## src/rtl/tlp_tx_reader.sv

```systemverilog
// tlp_tx_reader: pops TLP dwords from a show-ahead buffer into a single
// registered output slot. The first dword of each packet is decoded to learn
// how many dwords the packet has, so sop/eop can be marked and packet
// boundaries tracked without any sideband from the buffer.
module tlp_tx_reader #(
    parameter int DATA_WIDTH = 32,
    parameter int CNT_WIDTH  = 16
) (
    input  logic                  clk,
    input  logic                  rst,
    input  logic                  fifo_empty,
    input  logic [DATA_WIDTH-1:0] fifo_data,
    output logic                  fifo_rd_en,
    output logic [DATA_WIDTH-1:0] tlp_data,
    output logic                  tlp_valid,
    input  logic                  tlp_ready,
    output logic                  tlp_sop,
    output logic                  tlp_eop,
    output logic                  busy,
    output logic                  pkt_done,
    output logic [CNT_WIDTH-1:0]  pkt_count
);

    typedef enum logic [0:0] {
        IDLE   = 1'b0,
        STREAM = 1'b1
    } state_t;

    state_t      state_r;
    logic [10:0] remain_r;
    logic        loadOk_s;
    logic        acceptEop_s;

    // Total dwords of a TLP from its DW0 fmt and length fields.
    // A zero length on a packet with data encodes the 1024-dword maximum.
    function automatic logic [10:0] tlpTotalDw(input logic [1:0] fmt,
                                               input logic [9:0] len);
        logic [10:0] hdrDw;
        logic [10:0] payDw;
        hdrDw = fmt[0] ? 11'd4 : 11'd3;
        if (fmt[1]) begin
            payDw = (len == 10'd0) ? 11'd1024 : {1'b0, len};
        end else begin
            payDw = 11'd0;
        end
        return hdrDw + payDw;
    endfunction

    // Pop strobe: the slot can take a new dword when empty or being drained.
    always_comb begin
        loadOk_s    = !tlp_valid || tlp_ready;
        acceptEop_s = tlp_valid && tlp_ready && tlp_eop;
        if (!rst) begin
            fifo_rd_en = 1'b0;
        end else begin
            fifo_rd_en = !fifo_empty && loadOk_s;
        end
    end

    // Packet framing FSM together with the output slot it loads.
    always_ff @(posedge clk or negedge rst) begin
        if (!rst) begin
            state_r   <= IDLE;
            remain_r  <= 11'd0;
            tlp_data  <= {DATA_WIDTH{1'b0}};
            tlp_valid <= 1'b0;
            tlp_sop   <= 1'b0;
            tlp_eop   <= 1'b0;
        end else if (fifo_rd_en) begin
            tlp_data  <= fifo_data;
            tlp_valid <= 1'b1;
            case (state_r)
                IDLE: begin
                    // Total is at least 3, so DW0 is never the last dword.
                    remain_r <= tlpTotalDw(fifo_data[30:29], fifo_data[9:0]) - 11'd1;
                    state_r  <= STREAM;
                    tlp_sop  <= 1'b1;
                    tlp_eop  <= 1'b0;
                end
                STREAM: begin
                    remain_r <= remain_r - 11'd1;
                    tlp_sop  <= 1'b0;
                    if (remain_r == 11'd1) begin
                        tlp_eop <= 1'b1;
                        state_r <= IDLE;
                    end else begin
                        tlp_eop <= 1'b0;
                        state_r <= STREAM;
                    end
                end
                default: begin
                    remain_r <= 11'd0;
                    state_r  <= IDLE;
                    tlp_sop  <= 1'b0;
                    tlp_eop  <= 1'b0;
                end
            endcase
        end else if (tlp_ready) begin
            // Slot drained with nothing to refill it; contents may go stale.
            tlp_valid <= 1'b0;
        end else begin
            // Downstream stalled: hold the slot exactly as it is.
            tlp_valid <= tlp_valid;
        end
    end

    // Completed-packet pulse and wrapping counter on eop acceptance.
    always_ff @(posedge clk or negedge rst) begin
        if (!rst) begin
            pkt_done  <= 1'b0;
            pkt_count <= {CNT_WIDTH{1'b0}};
        end else begin
            pkt_done <= acceptEop_s;
            if (acceptEop_s) begin
                pkt_count <= pkt_count + CNT_WIDTH'(1);
            end else begin
                pkt_count <= pkt_count;
            end
        end
    end

    assign busy = (state_r == STREAM);

endmodule

```

## config.mk

```make
export PLATFORM = ihp-sg13g2
export DESIGN_NAME = tlp_tx_reader
export DESIGN_NICKNAME = d
export VERILOG_FILES = /design/src/rtl/tlp_tx_reader.sv
export SDC_FILE = /design/constraint.sdc
export NUM_CORES = 1
export LEC_CHECK = 0
export ABC_AREA = 1
export BUFFER_PORTS_ARGS = -buffer_cell sg13g2_buf_2
export CAP_MARGIN = 0
export CORE_MARGIN = 24
export CORE_UTILIZATION = 25
export CTS_BUF_LIST = sg13g2_buf_4 sg13g2_buf_8
export DETAILED_ROUTE_END_ITERATION = 7
export PLACE_DENSITY = 0.49
export SLEW_MARGIN = 20
export SYNTH_ARGS = -nofsm -noshare
export SYNTH_HDL_FRONTEND = slang
export SYNTH_SLANG_ARGS = --single-unit
```

## constraint.sdc

```tcl
create_clock -name clk -period 1.9 [get_ports clk]
set_clock_uncertainty 0.15 [all_clocks]
set_input_delay 0.285 -clock clk [delete_from_list [all_inputs] [get_ports clk]]
set_output_delay 0.285 -clock clk [all_outputs]
set_load 0.05 [all_outputs]
```

==> results.txt, run 1 <==
post-synthesis register bit count - 64
Seq pwr share - 0.546
first-pass GRT wire length - 18.7 mm
failing checks - fanout limit
period utilisation layout - 0.859
initial antenna violation count - 0
Initial DRC Count - 83
RSZ-0062 raised after global routing - false
Die H - 199 microns
chip width - 199 microns
Max rail drop VDD - 0.00720 V
Final setup viols - 0
Tmin final - 1630 ps
IO Count - 90
Detailed Route WL - 12.5 mm
antenna cells - 0
Leakage - 987 nW
PwrDens - 588 mW/mm^2
pre-CTS WS - 124 ps
routing usage on Metal2 - 0.0968
port bufs - 89
max-fanout violation count - 1
clock network fraction of total power - 0.253
WS Path Type - flip-flop to flip-flop
post-CTS setup buffer count - 0
critical path arrival - 1590 ps
Unique masters post-synth - 28
max-cap violation count - 0
GPL Wtd Cong - 0.553
post_cts resized - 0
Net Sw Frac - 0.256
DR vias/cell - 5.67
drc violations - 0
Clock Latency Late Sink - 220 ps
H-tree levels - 4
Final Max Tran Viols - 0
Gate power share - 0.201
Final Hold Fails - 0
hpwl dp - 10.1 mm
1st-pass router iterations - 4
WL/cell - 28.1 microns
die area - 0.0396 sq mm
Layout area overhead - 22.3%
required time of the worst setup path - 1850 ps
Core ar. - 0.0222 sq mm
setup TNS - 0 ps
total clock sinks - 64
Synth Area per Inst - 17.7 sq um
routed via count - 2,516
Worst setup EP type - flip-flop
total grt overflow - 0
Syn Nets - 359
# rows - 39
cts bufs inserted - 17
element type at the critical path start - flip-flop
Primary FF master, synth - dfrbpq_1
status - complete, but fails checks
Metal4 GRT Util - 0
CTS clk-pin slew, worst paths - 30 ps
post-route ant nets - 0
number of global-route vias before repair - 2,737
warnings from Yosys - 1
sequential area share after synthesis - 0.549
Final #Nets - 482
Switch Pwr - 1.05 mW
maximum clock rate - 0.613 GHz
Hold-fix buffers, CTS - 0
Mapped Cells - 323
CTS Root Cell - buf_8
gr busiest metal - Metal2
share of cells above drive strength 1 - 0.282
largest net degree at the start of global routing - 17
well tap count - 0
Worst Tran Pin Value - 240 ps
GR Util Metal3 - 0.0781
CP max FO - 4
HP Class - primary input to flip-flop
Slew headroom - 0.904
clock tree from TritonCTS - done
Clock Tree Buf Depth - 2
Starting Density - 0.257
final worst slack - 268 ps
Internal - 3.05 mW
Synth Cell Area - 0.00571 sq mm
Global Route Usage Sum - 0.0433
[critical path, cell delays in order (launching register included)]
cell and delay, ps:
dfrbpq_1 210, nand3_1 140, inv_2 50, nand3_1 90, nor2_1 70, nand3_1 120
nor2_2 100, nand3_1 100, nand3b_1 180, nor2b_2 100, nand3_1 100, xnor2_1 100
[metal layers]
layer | part of all wire | routed length (microns) | vias to the layer above
Metal4 | 0.0066 | 83 | 0
Metal5 | 0 | 0 | -
Metal1 | - | - | 1367
Metal3 | 0.50 | 6190 | 25
Metal2 | 0.50 | 6220 | 1124
[worst paths after layout]
| check | from | endpoint | slack [ps] | cells after the start |
|---|---|---|---|---|
| worst max-delay path | pkt_count[1] | pkt_count[15] | 270 | 11 |
| worst min-delay path | fifo_data[23] | tlp_data[23] | 100 | 2 |
| worst max register to register | pkt_count[1] | pkt_count[15] | 270 | 11 |
| worst min register to register | pkt_count[15] | pkt_count[15] | 130 | 1 |
| max in group asynchronous | rst | remain_r[10] | 670 | 4 |
| min in group asynchronous | rst | tlp_data[16] | 130 | 1 |
[final cells by class]
| class | count | area (sq um) |
|---|---|---|
| Fill cell | 1487 | 15200 |
| Sequential cell | 64 | 3140 |
| Clock buffer | 17 | 401 |
| Inverter | 36 | 212 |
| Timing Repair Buffer | 114 | 998 |
| Multi-Input combinational cell | 213 | 2230 |
[Yosys cell counts (all sizes together) (2+ instances only)]
master / count / area share
nand4: 2 / 0.0038
nand3b: 3 / 0.0067
nand3: 21 / 0.033
mux2: 23 / 0.073
xor2: 6 / 0.015
buf: 10 / 0.022
dfrbpq: 64 / 0.55
xnor2: 18 / 0.046
a21oi: 21 / 0.034
a21o: 2 / 0.0045
nand2: 47 / 0.065
nand2b: 4 / 0.0064
a22oi: 4 / 0.0076
inv: 36 / 0.037
nor2b: 3 / 0.0054
nor2: 27 / 0.037
nor4: 4 / 0.0076
o21ai: 26 / 0.041
[cells in the final DEF, fill, tap and decap left out, drive strengths merged]
cell type	synthesis	final
nor2	27	27
nand4	2	2
a21o	2	2
nand3	21	21
a22oi	4	4
nor3	1	1
xnor2	18	18
nand2b	4	4
inv	36	36
nor2b	3	3
xor2	6	6
mux2	23	23
a221oi	1	1
dfrbpq	64	64
nand2	47	47
nand3b	3	3
nor4	4	4
buf	10	131
o21ai	26	26
a21oi	21	21
[per-stage QoR]
step           instances  cell area (sq um)  hold slack [ps]  utilization  power, mW
3_3_place_gp         427               6580              120        0.296       3.09
5_1_grt              444               6980             75.5        0.314       4.29
2_1_floorplan        323               5710              140            -       2.81
6_report             444               6980              103        0.314       4.11
4_1_cts              444               6980             81.4        0.314       4.16
3_5_place_dp         427               6580              122        0.296       3.10
[power groups by stage]
stage,sequential [mW],combinational (mW),clock [mW]
finish,2.24,0.827,1.04
floorplan,2.51,0.298,0
CTS,2.25,0.844,1.07
detailed placement,2.26,0.840,0
global route,2.27,0.895,1.13
global placement,2.25,0.841,0
[state kept, by name, indices dropped and copies added, names as in the netlist]
register   flops
busy           1
pkt_count     16
pkt_done       1
remain_r      11
tlp_data      32
tlp_eop        1
tlp_sop        1
tlp_valid      1
[cells by family (layout without fill, tap and decap cells)]
logic type / after synthesis / in the layout / synth area share
buf+inv: 46 / 167 / 0.0595
compound gates: 54 / 54 / 0.0903
simple gates: 112 / 112 / 0.167
xor+xnor: 24 / 24 / 0.0611
mux: 23 / 23 / 0.0731
flops: 64 / 64 / 0.549
No activity file was read; power rests on OpenSTA's default activity.
==> run 2, diff against run 1 <==
--- a/config.mk
+++ b/config.mk
@@ -5,12 +5,12 @@
 export SDC_FILE = /design/constraint.sdc
 export NUM_CORES = 1
 export LEC_CHECK = 0
-export ABC_AREA = 1
 export BUFFER_PORTS_ARGS = -buffer_cell sg13g2_buf_2
 export CAP_MARGIN = 0
 export CORE_MARGIN = 24
 export CORE_UTILIZATION = 25
 export CTS_BUF_LIST = sg13g2_buf_4 sg13g2_buf_8
+export CTS_CLUSTER_DIAMETER = 60
 export DETAILED_ROUTE_END_ITERATION = 7
 export PLACE_DENSITY = 0.49
 export SLEW_MARGIN = 20
==> run 2 against run 1 <==
Net effect:
- via count down 9.7%
- first-iteration DRC count down 18%
- combinational power down 32%
- the flow still finishes with violations (fanout limit)
- critical endpoint is now fifo_rd_en
- final cell count down 13%
- setup slack better by 160 ps
==> results.txt, run 2 <==
status - complete, but fails checks
failing checks - fanout limit
Unique masters post-synth - 29
WL/cell - 30.1 microns
Fin Hold WS - 101 ps
biggest regs - tlp_data x32, pkt_count x16, remain_r x11
final worst slack - 429 ps
Detailed Route WL - 11.6 mm
Worst Tran Pin Value - 386 ps
Metal4 WL post-DR - 24 microns
Syn Nets - 302
Clock Tree Buf Depth - 2
Synth Area per Inst - 20.4 sq um
critical path arrival - 1040 ps
leading cell types in the layout, fill and taps excluded - 91 x buf_2, 64 x dfrbpq_1, 31 x mux2_1
max-fanout violation count - 1
1st-pass router iterations - 4
multi-input logic area - 0.00212 sq mm
routed via count - 2,273
RSZ-0062 raised after global routing - false
initial antenna violation count - 0
CP max FO - 8
Global Route Usage Sum - 0.0421
CTS Root Cell - buf_8
Metal3 routed WL - 6.06 mm
Critical Path Start - rst
period utilisation layout - 0.774
CP max-delay cell - buf_2
PwrDens - 543 mW/mm^2
CP dominant cell by count - buf_2
reg2reg end - tlp_data[7]
first-pass GRT wire length - 17.9 mm
internal reg-to-reg setup slack - 470 ps
Layout area overhead - 23.9%
GPL Wtd Cong - 0.555
Initial DRC Count - 68
Metal2 WL - 5.52 mm
dominant cell by count in the synthesized netlist - dfrbpq_1
Hold-fix buffers, CTS - 0
IO Count - 90
Leakage - 933 nW
Primary FF master, synth - dfrbpq_1
die area - 0.0381 sq mm
Finished Core Util - 0.318
crit-path cells - buf_2 > nand2b_1 > nand2b_1 > inv_1 > buf_2 > buf_2
max-cap violation count - 0
clock tree from TritonCTS - done
worst hold endpoint - tlp_data[14]
DR vias/cell - 5.90
Fill cells - 1,392
element type at the critical path start - primary input
Mapped Cells - 266
launch point of the worst reg-to-reg path - tlp_valid
total clock sinks - 64
Die H - 195 microns
Reg area - 0.00314 sq mm
Final #Nets - 423
hpwl dp - 9.26 mm
Reg with most FFs - tlp_data
Final Hold Fails - 0
Worst setup EP type - primary output
Final Max Tran Viols - 0
well tap count - 0
setup TNS - 0 ps
Starting Density - 0.257
FF-to-FF path depth - 6
Tmin final - 1470 ps
Final setup viols - 0
Synth area leader - dfrbpq_1
sequential area share after synthesis - 0.579
Clock Latency Late Sink - 220 ps
post-synthesis register bit count - 64
HP Class - primary input to flip-flop
commonest non-fill, non-tap cell in the layout - buf_2
drc violations - 0
port bufs - 89
maximum clock rate - 0.680 GHz
WS Path Type - primary input to primary output
Slew headroom - 0.846
chip width - 195 microns
post-route ant nets - 0
antenna cells - 0
largest net degree at the start of global routing - 17
synth cell count leaders - 64 x dfrbpq_1, 31 x mux2_1, 21 x nand2_1
required time of the worst setup path - 1460 ps
Core ar. - 0.0211 sq mm
total grt overflow - 0
Largest stage delay, worst path - 180 ps
post-synth top area share - 0.579
number of global-route vias before repair - 2,556
Max rail drop VDD - 0.00281 V
cts bufs inserted - 17
Synth Cell Area - 0.00542 sq mm
pre-CTS WS - 244 ps
Hold Path Cell Cnt - 2
Area contributors post-synth - dfrbpq_1 58%, mux2_1 10%, xnor2_1 5.1%, nand2_1 2.8%, nand4_1 2.4%
hold wc startpoint - fifo_data[14]
warnings from Yosys - 1
post-CTS setup buffer count - 0
H-tree levels - 4
share of cells above drive strength 1 - 0.286
max FFs per register - 32
# rows - 38
post_cts resized - 0
CTS clk-pin slew, worst paths - 30 ps
## run 2: cell types whose count changed in the layout (fill, tap and decap cells not counted), moves of 6 or more
cell and delta:
o21ai_1 -15, a21oi_1 -10, nand4_1 +10, nor2_1 -17, inv_1 -19, nor3_1 +6, nand3_1 -10, mux2_1 +8
nand2_2 -8, and2_1 +6, nand2_1 -18
## run 2: report_power, final
group | internal (mW) | switching, mW
Sequential | 1.99 | 0.0653
Clock | 0.649 | 0.375
Combinational | 0.197 | 0.367
## run 2: logic make-up (layout without fill, tap and decap cells)
| group | after synthesis | in the layout | share of synthesized area |
|---|---|---|---|
| AND/OR/NAND/NOR | 91 | 91 | 0.161 |
| flip-flops | 64 | 64 | 0.579 |
| AO/OA/AOI/OAI | 32 | 32 | 0.0623 |
| multiplexers | 31 | 31 | 0.104 |
| XOR/XNOR | 24 | 24 | 0.0643 |
| buffers and inverters | 24 | 143 | 0.0298 |
## run 2: final cells by class
class / count / share of cell area
timing repair buffer: 112 / 0.146
sequential: 64 / 0.467
inverter: 14 / 0.0114
clock buffer: 17 / 0.0597
multi-input combinational: 178 / 0.316
## run 2: worst max path at each step
stage / end / cells after the start / slack, ps
after floorplan: pkt_count[15] / 5 / 490
after global placement: tlp_data[5] / 7 / 270
after detailed placement: tlp_data[5] / 7 / 240
after CTS: fifo_rd_en / 6 / 410
after global routing: fifo_rd_en / 6 / 340
final: fifo_rd_en / 6 / 430
## run 2: per-layer routing
metal,vias up,part of all wire,track usage
Metal4,0,0.0021,0
Metal1,1233,-,-
Metal3,6,0.52,0.0783
Metal5,-,0,0
Metal2,1034,0.48,0.0912
## run 2: worst max-delay path: cells and delay by family
kind | cells | cell delay [ps]
buf+inv | 4 | 500
simple gates | 2 | 240
## run 2: stage by stage
| stage | total power [mW] | cells | area [sq um] |
|---|---|---|---|
| detailed placement | 2.65 | 368 | 6310 |
| finish | 3.65 | 385 | 6710 |
| CTS | 3.69 | 385 | 6710 |
| floorplan | 2.44 | 266 | 5420 |
| global placement | 2.65 | 368 | 6310 |
| global route | 3.78 | 385 | 6710 |
==> run 3, diff against run 2 <==
--- a/config.mk
+++ b/config.mk
@@ -12,7 +12,7 @@
 export CTS_BUF_LIST = sg13g2_buf_4 sg13g2_buf_8
 export CTS_CLUSTER_DIAMETER = 60
 export DETAILED_ROUTE_END_ITERATION = 7
-export PLACE_DENSITY = 0.49
+export PLACE_DENSITY = 0.51
 export SLEW_MARGIN = 20
 export SYNTH_ARGS = -nofsm -noshare
 export SYNTH_HDL_FRONTEND = slang
==> constraint.sdc (replaced) <==
create_clock -name clk -period 1.2 [get_ports clk]
set_clock_uncertainty 0.15 [all_clocks]
set_input_delay 0.18 -clock clk [delete_from_list [all_inputs] [get_ports clk]]
set_output_delay 0.18 -clock clk [all_outputs]
set_load 0.05 [all_outputs]
==> run 3 against run 2 <==
Net effect:
- sequential share of layout area is 6.4 points lower
- first-iteration DRC count is 13% higher
- routed wire length is 10% higher
- clock-buffer cell count stayed put
- non-clock buffer count is 81 higher
- final area is 16% higher
- critical path depth stayed put
- register-to-register slack worse by 500 ps
- combinational power is 88% higher
- sequential cell count stayed put
- largest power group unchanged
- the run ends with fanout limit, setup timing unresolved
- via count is 15% higher
==> results.txt, run 3 (synthesis results as in run 2) <==
Leakage - 877 nW
Starting Density - 0.257
chip width - 195 microns
Reg with most FFs - tlp_data
1st-pass router iterations - 4
Tmin final - 1230 ps
CTS clk-pin slew, worst paths - 30 ps
launch point of the worst reg-to-reg path - remain_r[2]
die area - 0.0381 sq mm
CTS Root Cell - buf_8
max-cap violation count - 0
setup TNS - -44.1 ps
worst hold endpoint - remain_r[6]
RSZ-0062 raised after global routing - true
post-route ant nets - 0
GPL Wtd Cong - 0.547
port bufs - 89
Final Hold Fails - 0
Core ar. - 0.0211 sq mm
HP Class - primary input to flip-flop
Hold Path Cell Cnt - 3
Fin Hold WS - 24.9 ps
Global Route Usage Sum - 0.0456
DR vias/cell - 5.44
Finished Core Util - 0.370
WL/cell - 26.6 microns
antenna cells - 0
clock tree from TritonCTS - done
first-pass GRT wire length - 19.4 mm
Final setup viols - 2
Max rail drop VDD - 0.00647 V
IO Count - 90
pre-CTS WS - -46.4 ps
FF-to-FF path depth - 6
Initial DRC Count - 77
Detailed Route WL - 12.8 mm
hpwl dp - 10.0 mm
placed cell area - 0.00679 sq mm
# rows - 38
Final #Nets - 504
final worst slack - -31.6 ps
critical path arrival - 1160 ps
routed via count - 2,616
WS Path Type - flip-flop to flip-flop
hold wc startpoint - fifo_data[6]
share of cells above drive strength 1 - 0.299
internal reg-to-reg setup slack - -30 ps
drc violations - 0
required time of the worst setup path - 1130 ps
well tap count - 0
Worst Tran Pin Value - 225 ps
Slew headroom - 0.910
CP max FO - 4
maximum clock rate - 0.812 GHz
max-fanout violation count - 1
status - complete, but fails checks
period utilisation layout - 1.03
commonest non-fill, non-tap cell in the layout - buf_2
initial antenna violation count - 0
Fill cells - 1,367
failing checks - fanout limit, setup timing
H-tree levels - 4
Clock Tree Buf Depth - 2
Die H - 195 microns
Design Area, Final - 0.00781 sq mm
Final Max Tran Viols - 0
number of global-route vias before repair - 2,864
total clock sinks - 64
max FFs per register - 32
Worst setup EP type - flip-flop
total grt overflow - 0
cts bufs inserted - 17
element type at the critical path start - flip-flop
PwrDens - 770 mW/mm^2
largest net degree at the start of global routing - 17
Clock Latency Late Sink - 230 ps
leading cell types in the layout, fill and taps excluded - 98 x buf_2, 65 x buf_1, 56 x dfrbpq_1
reg2reg end - remain_r[8]
biggest regs - tlp_data x32, pkt_count x16, remain_r x11
Layout area overhead - 44.2%
[run 3: changes by cell type in the layout (fill, tap and decap cells not counted), moves of 7 or more]
cell	previous run	this run
buf_2	91	98
dfrbpq_1	64	56
buf_8	17	24
inv_1	14	28
dfrbpq_2	0	8
buf_1	21	65
dlygate4sd3_1	0	20
[run 3: stage by stage]
| stage | total power [mW] | cells |
|---|---|---|
| after floorplan | 3.87 | 266 |
| after global placement | 4.27 | 420 |
| after detailed placement | 4.27 | 420 |
| after CTS | 6.07 | 474 |
| after global routing | 6.27 | 481 |
| final | 6.01 | 481 |
[run 3: power breakdown]
group | internal, mW | switching (mW) | total [mW]
clock network | 1.07 | 0.655 | 1.72
registers | 3.16 | 0.0778 | 3.24
logic | 0.417 | 0.639 | 1.06
[run 3: what timing repair did]
action,in CTS,in global routing
pin swaps,1,9
setup buffers,2,7
endpoints found under the hold margin,20,0
resized for setup,4,21
hold buffers,20,0
endpoints found under the setup margin,3,25
[run 3: layout make-up]
| cell class | instances | area, sq um | area share |
|---|---|---|---|
| Sequential cell | 64 | 3150 | 0.403 |
| Inverter | 14 | 78.0 | 0.00999 |
| Timing Repair Buffer | 193 | 1930 | 0.247 |
| Clock buffer | 17 | 401 | 0.0513 |
| Clock inverter | 15 | 81.6 | 0.0105 |
| Multi-Input combinational cell | 178 | 2170 | 0.278 |
[run 3: how the worst max path moves through the flow]
stage / startpoint / to / slack, ps
6_report: remain_r[2] / remain_r[8] / -30
5_1_grt: remain_r[2] / remain_r[9] / -80
4_1_cts: remain_r[2] / remain_r[9] / -6
3_5_place_dp: tlp_ready / tlp_data[29] / -50
3_3_place_gp: remain_r[2] / remain_r[10] / -30
2_1_floorplan: tlp_valid / pkt_count[15] / -110
[run 3: per-layer routing]
metal	part of all wire	track usage	vias to the layer above	wire length [microns]
Metal1	-	-	1420	-
Metal2	0.49	0.0990	1190	6310
Metal3	0.50	0.0844	6	6410
Metal4	0.0046	0	0	59
Metal5	0	0	-	0
[run 3: worst max-delay path, cell delays in order (launching register included)]
cell and delay, ps:
dfrbpq_1 170, or4_1 230, nor3_2 140, buf_1 110
and2_1 90, o21ai_1 60, a221oi_1 140
